### config.mk
export PLATFORM = asap7
export DESIGN_NAME = usart_fila
export DESIGN_NICKNAME = d
export VERILOG_FILES = /design/src/rtl/usart_pkg.sv /design/src/rtl/usart_fila_mem.sv /design/src/rtl/usart_fila.sv
export SDC_FILE = /design/constraint.sdc
export NUM_CORES = 1
export LEC_CHECK = 0
export BUFFER_PORTS_ARGS = -buffer_cell BUFx3_ASAP7_75t_R
export CAP_MARGIN = 30
export CORE_UTILIZATION = 40
export CORNER = BC
export DETAILED_ROUTE_END_ITERATION = 8
export PLACE_DENSITY = 0.66
export SYNTH_ARGS = -nofsm -noshare
export SYNTH_HDL_FRONTEND = slang
export SYNTH_HIERARCHICAL = 1
export SYNTH_MINIMUM_KEEP_SIZE = 0
export SYNTH_SLANG_ARGS = --single-unit
### constraint.sdc
# times in ps, capacitances in fF
create_clock -name clk -period 400 [get_ports clk]
set_input_delay 20 -clock clk [delete_from_list [all_inputs] [get_ports clk]]
set_output_delay 20 -clock clk [all_outputs]
set_load 2 [all_outputs]
### src/rtl/usart_pkg.sv
// Shared types and defaults for the usart receive FIFO (usart_fila).
package usart_pkg;

  typedef enum logic [1:0] {
    OCIOSO     = 2'd0,
    RECEBENDO  = 2'd1,
    RESFRIANDO = 2'd2
  } estado_t;

  localparam int LARGURA_PADRAO      = 32;
  localparam int PROFUNDIDADE_PADRAO = 4;

  // Pointer width for a FIFO of the given depth (at least one bit).
  function automatic int larg_ptr(input int prof);
    return (prof > 1) ? $clog2(prof) : 1;
  endfunction

endpackage

### src/rtl/usart_fila_mem.sv
// FIFO storage for usart_fila: synchronous write, registered read,
// natural-wrap pointers and an occupancy count that cannot over/underflow.
module usart_fila_mem
  import usart_pkg::*;
#(
  parameter int LARGURA      = LARGURA_PADRAO,
  parameter int PROFUNDIDADE = PROFUNDIDADE_PADRAO,
  localparam int PW          = larg_ptr(PROFUNDIDADE),
  localparam int CW          = PW + 1
) (
  input  logic               clk,
  input  logic               rst_n,
  input  logic               push_i,
  input  logic               pop_i,
  input  logic [LARGURA-1:0] dado_i,
  output logic [LARGURA-1:0] dado_o,
  output logic               valido_o,
  output logic [CW-1:0]      contagem_o,
  output logic               vazia_o,
  output logic               cheia_o
);

  logic [LARGURA-1:0] mem_q [PROFUNDIDADE];
  logic [PW-1:0]      ptr_wr_q, ptr_rd_q;
  logic [CW-1:0]      cont_q;
  logic [LARGURA-1:0] saida_q;
  logic               valido_q;
  logic               pop_ok, push_ok;

  assign vazia_o    = (cont_q == '0);
  assign cheia_o    = (cont_q == CW'(PROFUNDIDADE));
  assign contagem_o = cont_q;
  assign dado_o     = saida_q;
  assign valido_o   = valido_q;

  // A pop on an empty FIFO is dropped; a push into a full FIFO is only
  // accepted when a pop frees the head slot in the same cycle.
  assign pop_ok  = pop_i & ~vazia_o;
  assign push_ok = push_i & (~cheia_o | pop_ok);

  // Storage array: write-only port, no reset needed on the data.
  always_ff @(posedge clk) begin
    if (push_ok) mem_q[ptr_wr_q] <= dado_i;
  end

  // Pointers, count and the registered read port.
  always_ff @(posedge clk or negedge rst_n) begin
    if (!rst_n) begin
      ptr_wr_q <= '0;
      ptr_rd_q <= '0;
      cont_q   <= '0;
      saida_q  <= '0;
      valido_q <= 1'b0;
    end else begin
      valido_q <= pop_ok;
      if (push_ok) ptr_wr_q <= ptr_wr_q + PW'(1);
      if (pop_ok) begin
        ptr_rd_q <= ptr_rd_q + PW'(1);
        saida_q  <= mem_q[ptr_rd_q];
      end
      case ({push_ok, pop_ok})
        2'b10:   cont_q <= cont_q + CW'(1);
        2'b01:   cont_q <= cont_q - CW'(1);
        default: cont_q <= cont_q;
      endcase
    end
  end

endmodule

### src/rtl/usart_fila.sv
// usart_fila: drives the usart `controle` line, captures each received word
// into a small FIFO and serves pops from the processor.
// Optional receive watchdog: define USART_FILA_TIMEOUT_EN.
//
// state      | meaning
// OCIOSO     | receiver cleared (controle=0), waiting for enable and room
// RECEBENDO  | reception armed (controle=1), waiting for dado_pronto
// RESFRIANDO | one cycle with controle=0 so the usart clears its index/flags
module usart_fila
  import usart_pkg::*;
#(
  parameter int LARGURA      = LARGURA_PADRAO,
  parameter int PROFUNDIDADE = PROFUNDIDADE_PADRAO,
`ifdef USART_FILA_TIMEOUT_EN
  parameter int TIMEOUT      = 4096,
`endif
  localparam int CW          = larg_ptr(PROFUNDIDADE) + 1
) (
  input  logic               clk,
  input  logic               rst_n,
  input  logic               habilitar_rx,
  output logic               controle,
  input  logic [LARGURA-1:0] dado_rx,
  input  logic               dado_pronto,
  input  logic               req_leitura,
  output logic [LARGURA-1:0] dado_saida,
  output logic               dado_valido,
  output logic               fila_vazia,
  output logic               fila_cheia,
  output logic [CW-1:0]      contagem
`ifdef USART_FILA_TIMEOUT_EN
  ,
  output logic               erro_timeout
`endif
);

  estado_t estado_q, estado_d;
  logic    controle_q, controle_d;
  logic    push;
  logic    pop_ok;

`ifdef USART_FILA_TIMEOUT_EN
  localparam int TW = (TIMEOUT > 1) ? $clog2(TIMEOUT) : 1;
  logic [TW-1:0] tmr_q, tmr_d;
  logic          erro_q, erro_d;
  logic          estouro;
`endif

  assign pop_ok   = req_leitura & ~fila_vazia;
  assign controle = controle_q;

  // Next state, push strobe and watchdog bookkeeping.
  always_comb begin
    estado_d = estado_q;
    push     = 1'b0;
`ifdef USART_FILA_TIMEOUT_EN
    tmr_d    = tmr_q;
    estouro  = 1'b0;
`endif
    case (estado_q)
      OCIOSO: begin
        if (habilitar_rx && !fila_cheia) begin
          estado_d = RECEBENDO;
`ifdef USART_FILA_TIMEOUT_EN
          tmr_d    = TW'(TIMEOUT - 1);
`endif
        end
      end
      RECEBENDO: begin
        if (dado_pronto) begin
          // With no room the word stays in the usart until space appears.
          if (!fila_cheia || pop_ok) begin
            push     = 1'b1;
            estado_d = RESFRIANDO;
          end
        end else if (!habilitar_rx) begin
          estado_d = OCIOSO;
        end
`ifdef USART_FILA_TIMEOUT_EN
        else if (tmr_q == '0) begin
          estouro  = 1'b1;
          estado_d = RESFRIANDO;
        end else begin
          tmr_d = tmr_q - TW'(1);
        end
`endif
      end
      RESFRIANDO: estado_d = OCIOSO;
      default:    estado_d = OCIOSO;
    endcase
    controle_d = (estado_d == RECEBENDO);
`ifdef USART_FILA_TIMEOUT_EN
    erro_d = erro_q;
    if (estouro)                         erro_d = 1'b1;
    else if (req_leitura && !habilitar_rx) erro_d = 1'b0;
`endif
  end

  // State and registered controle output.
  always_ff @(posedge clk or negedge rst_n) begin
    if (!rst_n) begin
      estado_q   <= OCIOSO;
      controle_q <= 1'b0;
    end else begin
      estado_q   <= estado_d;
      controle_q <= controle_d;
    end
  end

`ifdef USART_FILA_TIMEOUT_EN
  // Watchdog down-counter and sticky error flag.
  always_ff @(posedge clk or negedge rst_n) begin
    if (!rst_n) begin
      tmr_q  <= '0;
      erro_q <= 1'b0;
    end else begin
      tmr_q  <= tmr_d;
      erro_q <= erro_d;
    end
  end

  assign erro_timeout = erro_q;
`endif

  usart_fila_mem #(
    .LARGURA      (LARGURA),
    .PROFUNDIDADE (PROFUNDIDADE)
  ) u_mem (
    .clk        (clk),
    .rst_n      (rst_n),
    .push_i     (push),
    .pop_i      (req_leitura),
    .dado_i     (dado_rx),
    .dado_o     (dado_saida),
    .valido_o   (dado_valido),
    .contagem_o (contagem),
    .vazia_o    (fila_vazia),
    .cheia_o    (fila_cheia)
  );

endmodule

==> metrics.md, run 1 <==
| Metric | Value |
|---|---|
| Core ar. | `roughly 280 um2` |
| Synth cell types | `34` |
| Sequential Area | `53.2 um2` |
| WL per Instance | `roughly 1.9 um` |
| Clock Latency Late Sink | `around 63 ps` |
| GR Util All Layers | `0.0820` |
| Clock Skews | `4.45 ps` |
| Final setup viols | `0` |
| Setup WS pre-CTS | `around 83 ps` |
| CTS sink count | `170` |
| DR iter-0 viols | `between 100 and 150` |
| Most common cell after layout, fill and taps aside | `INVx1` |
| Share of layout cells above drive strength 1 | `0.396` |
| Static leakage | `0.0771 uW` |
| Number of CTS-inserted buffers | `17` |
| Max Cap Violations | `0` |
| Slew @ Worst Pin | `147 ps` |
| Fillers | `about 1500` |
| Synth Area per Inst | `around 0.13 um2` |
| Area delta synth->final | `19.6%` |
| H-tree Lvls | `4` |
| Post-synthesis cell count | `roughly 900` |
| Boundary pin count | `76` |
| Chip width | `about 19 um` |
| # diodes | `0` |
| CTS tree | `done` |
| Total number of vias | `between 8000 and 9000` |
| Hpwl dp | `roughly 1.4 mm` |
| Yosys reg bits | `between 150 and 200` |
| Post-CTS Setup Repair Bufs | `0` |
| DIE AREA | `361 um2` |
| WP data arrival | `about 380 ps` |
| Port Buf Inserts | `between 70 and 80` |
| GRT overflow | `0` |
| DRT antenna net count | `0` |
| Clock Tree Root | `BUFx4` |
| Largest net degree at the start of global routing | `slightly above 70` |
| Longest Clk Path Bufs | `2` |
| Hold Slack | `4.78 ps` |
| Most frequent cells in the layout | `140 x INVx1, 137 x BUFx2, 128 x DFFHQNx1, 88 x BUFx3, 69 x AO21x1` |
| Netlist area before placement | `~120 um2` |
| Vias in the first global route | `just under 8000` |
| # DRC | `0` |
| Fin nets | `1132` |
| Tcrit/Tclk final | `0.805` |
| Max Fanout on Critical Path | `32` |
| Total power divided by cell area | `about 26000 nW/um2` |
| Fraction of registers with async set or reset after synthesis | `0.247` |
| Yosys warns | `33` |
| Critical path type | `register to register` |
| Status | `finished clean` |
| Final Max Slew Viols | `0` |
| Setup ws final | `roughly 78 ps` |
| Sequential share of the synthesized area | `0.461` |
| Fin Setup TNS | `0 ps` |
| First-pass GRT wire length | `~3.8 mm` |
| Minimum clock period | `~320 ps` |
| Fmax | `between 3000 and 4000 MHz` |
| Die height | `around 19 um` |
| Area of the multi-input gates | `around 50 um2` |
| Critical path required time | `~450 ps` |
| RSZ-0062 raised after global routing | `no` |
| Final hold viol count | `0` |
| Max rail drop VDD | `6.17 mV` |
| CP Capture Type | `register` |
| Reg clk slew, reported paths | `between 10 and 15 ps` |
| Site row count | `62` |
| Drt total wl | `~2.4 mm` |
| Relative slew slack | `0.541` |
| Startpoint types | `register` |
| Gp weighted congestion | `0.527` |
| Util after Layout | `0.487` |
| Ys flop type | `DFFHQNx1` |
| Initial Util | `0.407` |
| Avg Vias per Cell | `between 6 and 7` |
| Power Total | `3570 uW` |
| Class of the worst hold path | `input port to async pin` |
| Pre-Repair DR Iteration Count | `4` |
==> cell families (layout without fill, tap and decap cells) <==
family	after synthesis	count (layout)	synth area share
AOI/OAI and AO/OA	295	295	0.269
buffers and inverters	215	403	0.112
and+or+nand+nor	193	193	0.150
DFF	170	170	0.461
xor gates and xnor gates	5	5	0.00706
other	2	42	0.000757
==> state kept, by name, summed over array words and instances (netlist names) <==
name / flops
u_mem/ptr_rd_q: 2
u_mem/contagem_o: 3
u_mem/dado_o: 32
u_mem/ptr_wr_q: 2
u_mem/mem_q: 128
controle: 1
estado_q: 1
u_mem/valido_o: 1
==> per-stage QoR <==
stage / cells / instance area (um2)
floorplan: 920 / 117
global route: 1232 / 138
finish: 1232 / 138
detailed placement: 1062 / 122
global placement: 1062 / 122
CTS: 1231 / 138
==> final timing paths <==
path | startpoint | end | slack, ps | cells after the start
setup reg to reg | u_mem/contagem_o[1]$_DFFE_PN0P_ | u_mem/mem_q[2][20]$_DFFE_PP_ | 78 | 9
setup / recovery | u_mem/contagem_o[1]$_DFFE_PN0P_ | u_mem/mem_q[2][20]$_DFFE_PP_ | 78 | 9
hold reg to reg | u_mem/mem_q[1][31]$_DFFE_PP_ | u_mem/mem_q[1][31]$_DFFE_PP_ | 46 | 2
hold / removal | rst_n | u_mem/dado_o[29]$_DFFE_PN0P_ | 5 | 3
min in group clk | req_leitura | u_mem/ptr_rd_q[1]$_DFFE_PN0P_ | 7 | 4
max in group asynchronous | rst_n | u_mem/contagem_o[2]$_DFFE_PN0P_ | 362 | 3
==> cell usage after synthesis, types with 2 or more instances <==
master	count	area [um2]
NAND2x1	67	5.86
BUFx6f	2	0.292
AND3x1	41	3.59
TIEHIx1	2	0.0875
AND2x4	2	0.292
AOI21x1	64	7.46
DFFHQNx1	128	37.3
BUFx12f	4	1.05
BUFx4f	5	0.583
NOR2x1	2	0.175
INVx1	140	6.12
OR3x1	68	5.95
INVx2	2	0.117
OA211x2	65	7.58
AND4x1	3	0.306
XNOR2x2	3	0.481
OA21x2	66	6.74
AND4x2	4	0.467
AO21x1	69	6.04
AO21x2	30	3.06
BUFx2	44	3.21
DFFASRHQNx1	42	15.9
BUFx3	16	1.40
==> worst max-delay path: stages (launching register included) <==
cell	delay, ps
DFFASRHQNx1	66
NAND3x1	31
INVx1	12
INVx1	11
AO21x1	14
AND4x2	41
AND3x1	52
AND2x4	42
AO21x1	20
BUFx2	13
==> power breakdown <==
| group | leakage, uW | internal, uW | switching, uW |
|---|---|---|---|
| sequential | 0.0246 | 1230 | 206 |
| clock | 0.00522 | 347 | 266 |
| combinational | 0.0472 | 868 | 654 |
| total | 0.0771 | 2450 | 1130 |
==> area by class of cell <==
| cell class | count | area share |
|---|---|---|
| repair buffers | 227 | 0.131 |
| flip-flops and latches | 170 | 0.385 |
| inverters | 144 | 0.0463 |
| clock inverters | 10 | 0.00675 |
| multi-input cells | 493 | 0.357 |
| clock buffers | 22 | 0.0339 |
| well taps | 124 | 0.0262 |
| tie cells | 42 | 0.0133 |
==> what timing repair did <==
item,4_1_cts,5_1_grt
hold buffers,137,0
endpoints found under the hold margin,174,0
setup endpoints to repair,0,0
gates resized for setup,0,0
==> metal layers <==
metal | GRT usage | vias up | wire length (um)
M7 | 0 | - | 0
M6 | 0 | 0 | 0
M5 | 0.0169 | 0 | 48
M4 | 0.0224 | 54 | 189
M3 | 0.167 | 418 | 1160
M2 | 0.193 | 4520 | 975
M1 | - | 3311 | -
Power figures use the tool's default switching activity.
==> run 2, diff against run 1 <==
==> constraint.sdc (replaced) <==
# times in ps, capacitances in fF
create_clock -name clk -period 320 [get_ports clk]
set_input_delay 16 -clock clk [delete_from_list [all_inputs] [get_ports clk]]
set_output_delay 16 -clock clk [all_outputs]
set_load 2 [all_outputs]
==> run 2 against run 1 <==
Clock skew up 0.95 ps; the run now ends with hold timing unresolved; die area stayed put; power increased by 23%; register-to-register slack worse by 44 ps; highest routed layer unchanged; core utilization hardly changed; sequential cell count unchanged; critical path type unchanged; worst hold slack got worse by 5.3 ps.
==> metrics.md, run 2 (synthesized netlist as in run 1, its figures left out) <==
| Metric | Value |
|---|---|
| Status | `complete, but fails checks` |
| Violated checks | `hold timing` |
| DR iter-0 viols | `around 200` |
| Final setup viols | `0` |
| Number of CTS-inserted buffers | `17` |
| Hold Slack | `-0.495 ps` |
| # diodes | `0` |
| Area delta synth->final | `19.6%` |
| M2 WL | `~980 um` |
| Fin nets | `between 1000 and 1500` |
| Max rail drop VDD | `around 7.4 mV` |
| Drt total wl | `around 2.4 mm` |
| Final hold viol count | `2` |
| CTS tree | `done` |
| Boundary pin count | `76` |
| Tcrit/Tclk final | `0.895` |
| Relative slew slack | `0.543` |
| CP Capture Type | `register` |
| Max reg flops | `about 130` |
| Startpoint types | `register` |
| Final Max Slew Viols | `0` |
| Chip width | `around 19 um` |
| Fin Setup TNS | `0 ps` |
| Critical path type | `register to register` |
| Port Buf Inserts | `between 70 and 80` |
| Max Cap Violations | `0` |
| First-pass GRT wire length | `approximately 3.8 mm` |
| GRT overflow | `0` |
| # DRC | `0` |
| Post-DP Area | `123 um2` |
| Sequential Area | `between 50 and 60 um2` |
| Class of the worst hold path | `input port to async pin` |
| Most frequent cells in the layout | `140 x INVx1, 140 x BUFx2, 128 x DFFHQNx1, 86 x BUFx3, 69 x AO21x1` |
| Core ar. | `284 um2` |
| Slew @ Worst Pin | `around 150 ps` |
| Total power divided by cell area | `between 30000 and 40000 nW/um2` |
| Largest net degree at the start of global routing | `90` |
| Reg clk slew, reported paths | `17 ps` |
| Critical path origin | `u_mem/contagem_o[2]$_DFFE_PN0P_` |
| Site row count | `slightly above 60` |
| Longest Clk Path Bufs | `2` |
| Initial Util | `0.407` |
| Die height | `~19 um` |
| Clock Latency Late Sink | `between 60 and 70 ps` |
| Minimum clock period | `287 ps` |
| Area of the multi-input gates | `~50 um2` |
| Critical path required time | `approximately 370 ps` |
| Hpwl dp | `1.40 mm` |
| DIE AREA | `about 360 um2` |
| Max Fanout on Critical Path | `32` |
| Pre-Repair DR Iteration Count | `3` |
| Fmax | `around 3500 MHz` |
| M4 WL | `roughly 190 um` |
| Fillers | `1492` |
| Clock Skews | `between 5 and 6 ps` |
| Vias in the first global route | `approximately 7800` |
| WL per Instance | `~2.0 um` |
| Static leakage | `between 0.07 and 0.08 uW` |
| DRT antenna net count | `0` |
| Total number of vias | `roughly 8400` |
| DR WL M3 | `about 1.2 mm` |
| CTS sink count | `170` |
| Share of layout cells above drive strength 1 | `0.398` |
| WP data arrival | `~340 ps` |
| Start of the worst register-to-register path | `u_mem/contagem_o[2]$_DFFE_PN0P_` |
| Design area | `around 140 um2` |
| Gp weighted congestion | `approximately 0.53` |
| RSZ-0062 raised after global routing | `no` |
| H-tree Lvls | `4` |
| Clock Tree Root | `BUFx4` |
| Util after Layout | `0.487` |
| Avg Vias per Cell | `6.78` |
| GR Util All Layers | `0.0832` |
| Top reg by flops | `u_mem/mem_q` |
-- run 2: cell types whose count changed in the layout (fill, tap and decap cells not counted), sizes merged --
cell	change
BUF	+1
INV	+2
-- run 2: metal layers --
layer	global-route usage	part of all wire	vias up
M1	-	-	3316
M2	0.197	0.41	4605
M3	0.170	0.49	397
M4	0.0187	0.077	60
M5	0.0201	0.022	0
M6	0	0	0
M7	0	0	-
-- run 2: report_power, final --
group / total (uW) / switching (uW) / internal [uW]
clock network: 679 / 331 / 348
registers: 1790 / 247 / 1540
logic: 1930 / 837 / 1090
-- run 2: stage by stage --
step,std cells,worst slack [ps],power [uW]
floorplan,920,49.0,3340
global route,1235,26.3,4550
CTS,1235,38.3,4410
finish,1235,33.5,4400
detailed placement,1065,37.3,3630
global placement,1064,40.8,3600
-- run 2: area by class of cell --
type | instances | share of cell area
multi-input combinational | 493 | 0.357
clock inverter | 12 | 0.00802
clock buffer | 20 | 0.0271
inverter | 144 | 0.0463
tap | 124 | 0.0262
sequential | 170 | 0.385
timing repair buffer | 230 | 0.137
tie | 42 | 0.0133
-- run 2: worst paths after layout --
path / end / slack, ps / depth (start not counted)
setup / recovery: u_mem/mem_q[0][19]$_DFFE_PP_ / 33 / 10
hold / removal: u_mem/dado_o[23]$_DFFE_PN0P_ / -0.5 / 3
setup reg to reg: u_mem/mem_q[0][19]$_DFFE_PP_ / 33 / 10
hold reg to reg: u_mem/mem_q[1][31]$_DFFE_PP_ / 46 / 2
max in group asynchronous: u_mem/dado_o[4]$_DFFE_PN0P_ / 284 / 3
min in group clk: u_mem/contagem_o[0]$_DFFE_PN0P_ / 2 / 4
-- run 2: critical path: stages, from the launching register on --
cell and delay, ps:
DFFASRHQNx1 58, NAND3x1 22, INVx1 12, INVx1 11, AO21x1 14, AND4x2 27, BUFx3 21, AND3x1 27
BUFx3 38, AND3x1 23, AO21x1 12
-- run 2: repair_timing --
item / CTS / global route
resized for setup: 0 / 0
setup buffers: 0 / 0
endpoints found under the hold margin: 175 / 0
hold buffers: 138 / 0
==> run 3, diff against run 2 <==
--- a/config.mk
+++ b/config.mk
@@ -13,6 +13,4 @@
 export PLACE_DENSITY = 0.66
 export SYNTH_ARGS = -nofsm -noshare
 export SYNTH_HDL_FRONTEND = slang
-export SYNTH_HIERARCHICAL = 1
-export SYNTH_MINIMUM_KEEP_SIZE = 0
 export SYNTH_SLANG_ARGS = --single-unit
==> run 3 against run 2 <==
Critical path type unchanged; die area up 2.9%; via count increased by 11%; fmax increased by 4.8%; the flow now finishes without violations; power shrank 0.14%; critical endpoint is now u_mem.mem_q[0][2]$_DFFE_PP_; sequential power is 4% lower; synthesized cell count is 4.8% higher; global-route usage is 0.90 points higher.
==> metrics.md, run 3 <==
| Metric | Value |
|---|---|
| Status | `finished clean` |
| Yosys warns | `1` |
| Longest Clk Path Bufs | `2` |
| Post-CTS Setup Repair Bufs | `0` |
| Pre-Repair DR Iteration Count | `4` |
| Total power divided by cell area | `between 30000 and 40000 nW/um2` |
| # diodes | `0` |
| Relative slew slack | `0.457` |
| WL per Instance | `2.27 um` |
| Setup ws final | `between 40 and 50 ps` |
| Most frequent cells in the layout | `169 x INVx1, 128 x DFFHQNx1, 116 x BUFx2, 89 x BUFx3` |
| Synth Area per Inst | `~0.13 um2` |
| First-pass GRT wire length | `between 4 and 5 mm` |
| Clock Latency Late Sink | `64 ps` |
| Max Fanout on Critical Path | `79` |
| CTS sink count | `170` |
| Gp weighted congestion | `around 0.54` |
| Total number of vias | `9334` |
| Fraction of registers with async set or reset after synthesis | `0.247` |
| DRT antenna net count | `0` |
| H-tree Lvls | `4` |
| Site row count | `63` |
| Final setup viols | `0` |
| Share of the synthesized area in the top cell type | `0.313` |
| Chip width | `19.3 um` |
| Yosys reg bits | `between 150 and 200` |
| # DRC | `0` |
| Minimum clock period | `274 ps` |
| Worst path slowest cell | `DFFASRHQNx1` |
| Netlist area before placement | `about 120 um2` |
| Simple-gate portion of the synthesized area | `0.211` |
| WP buf/inv | `3` |
| Util after Layout | `0.477` |
| Largest net degree at the start of global routing | `80` |
| Critical path type | `register to register` |
| Compound-gate portion of the synthesized area | `0.202` |
| Most common cell after layout, fill and taps aside | `INVx1` |
| Drt total wl | `roughly 2.8 mm` |
| Slew @ Worst Pin | `roughly 170 ps` |
| RSZ-0062 raised after global routing | `no` |
| Largest family of logic cells by synthesized area | `simple AND/OR/NAND/NOR gates` |
| Initial Util | `0.407` |
| Max rail drop VDD | `slightly below 9 mV` |
| Cell type with the largest total area after synthesis | `DFFHQNx1` |
| CP cell instances | `INVx3, AND3x2, BUFx6f, AND4x1, BUFx2, AO21x1` |
| Max Cap Violations | `0` |
| Max incr delay on CP | `about 56 ps` |
| Tcrit/Tclk final | `0.855` |
| Boundary pin count | `76` |
| Family with the most delay on the worst path | `simple AND/OR/NAND/NOR gates` |
| Fmax | `3660 MHz` |
| Adder-cell share of the synthesized area | `0` |
| Die height | `~19 um` |
| GRT overflow | `0` |
| Max reg flops | `128` |
| Fin nets | `approximately 1100` |
| Post-synthesis xor/xnor area fraction | `0.00806` |
| DR iter-0 viols | `~170` |
| Startpoint types | `register` |
| Hpwl dp | `about 1.6 mm` |
| Core ar. | `about 290 um2` |
| Top cells by area, synth | `DFFHQNx1 31%, DFFASRHQNx1 13%, OA211x2 6.5%` |
| DIE AREA | `371 um2` |
| CP Capture Type | `register` |
| Clock Skews | `between 3 and 4 ps` |
| Number of CTS-inserted buffers | `17` |
| Fin Setup TNS | `0 ps` |
| Most frequent cell after synthesis | `INVx1` |
| WP data arrival | `between 300 and 400 ps` |
| Vias in the first global route | `8259` |
| GR Util All Layers | `0.0922` |
| CTS tree | `done` |
| Post-synthesis cell count | `922` |
| Reg clk slew, reported paths | `between 10 and 15 ps` |
| Final Max Slew Viols | `0` |
| Setup WS pre-CTS | `approximately 73 ps` |
| Sequential share of the synthesized area | `0.446` |
| Top reg by flops | `u_mem.mem_q` |
| Top cells by count, synth | `169 x INVx1, 128 x DFFHQNx1, 68 x AO21x1, 68 x OA21x2, 66 x OA211x2` |
| Area delta synth->final | `17.1%` |
| Post-CTS sizing | `0` |
| Final hold viol count | `0` |
| Clock Tree Root | `BUFx4` |
| Ys flop type | `DFFHQNx1` |
| Avg Vias per Cell | `roughly 7.5` |
| Share of layout cells above drive strength 1 | `0.385` |
| Static leakage | `0.0778 uW` |
| Port Buf Inserts | `75` |
| Class of the worst hold path | `input port to async pin` |
| Critical path required time | `375 ps` |
| Synth cell types | `34` |
| Power Total | `roughly 4400 uW` |
[run 3: worst register-to-register path, stage delays in order (launching register included)]
cell and delay [ps]:
DFFASRHQNx1 56, INVx3 16, AND3x2 47, BUFx6f 35
AND4x1 88, BUFx2 14, AO21x1 11
[run 3: power breakdown]
group          switching, uW  total [uW]  internal [uW]  leakage, uW
clock network            354         722            367      0.00467
logic                    953        1950           1000       0.0483
registers                206        1720           1510       0.0249
[run 3: cell families after synthesis]
kind of cell / count (synthesis)
AOI/OAI and AO/OA: 234
xor gates and xnor gates: 6
buffers and inverters: 263
DFF: 170
other: 1
and+or+nand+nor: 248
[run 3: routing by layer]
metal / track usage / vias up / routed length [um]
M3: 0.195 / 566 / 1420
M1: - / 3514 / -
M2: 0.214 / 5176 / 1090
M5: 0.0180 / 2 / 59
M6: 0 / 0 / 1
M4: 0.0204 / 76 / 244
M7: 0 / - / 0
[run 3: worst paths after layout]
path / slack, ps / endpoint / startpoint / depth (start not counted)
worst max-delay path: 46 / u_mem.mem_q[0][2]$_DFFE_PP_ / estado_q[0]$_DFF_PN0_ / 6
max in group asynchronous: 279 / estado_q[0]$_DFF_PN0_ / rst_n / 3
worst min register to register: 37 / u_mem.mem_q[0][26]$_DFFE_PP_ / u_mem.mem_q[0][26]$_DFFE_PP_ / 1
worst max register to register: 46 / u_mem.mem_q[0][2]$_DFFE_PP_ / estado_q[0]$_DFF_PN0_ / 6
min in group clk: 2 / u_mem.mem_q[2][30]$_DFFE_PP_ / dado_rx[30] / 5
worst min-delay path: 0.5 / u_mem.dado_o[22]$_DFFE_PN0P_ / rst_n / 3
[run 3: cell type report]
class / count / area (um2)
Timing Repair Buffer: 210 / 17.0
Sequential cell: 170 / 53.2
Clock inverter: 12 / 2.29
Tie cell: 42 / 1.84
Multi-Input combinational cell: 488 / 50.2
Tap cell: 126 / 3.67
Inverter: 173 / 7.65
Clock buffer: 20 / 3.89
Fill cell: 1565 / 153
[run 3: repair_timing]
item	4_1_cts	5_1_grt
endpoints found under the hold margin	174	5
endpoints found under the setup margin	0	0
hold buffers	112	4
[run 3: metrics by stage]
stage / hold WS (ps) / instances / area, um2
2_1_floorplan: -0.903 / 963 / 121
3_3_place_gp: 34.6 / 1093 / 125
3_5_place_dp: 34.2 / 1093 / 125
4_1_cts: 0.0588 / 1237 / 139
5_1_grt: 0.843 / 1241 / 140
6_report: 0.494 / 1241 / 140
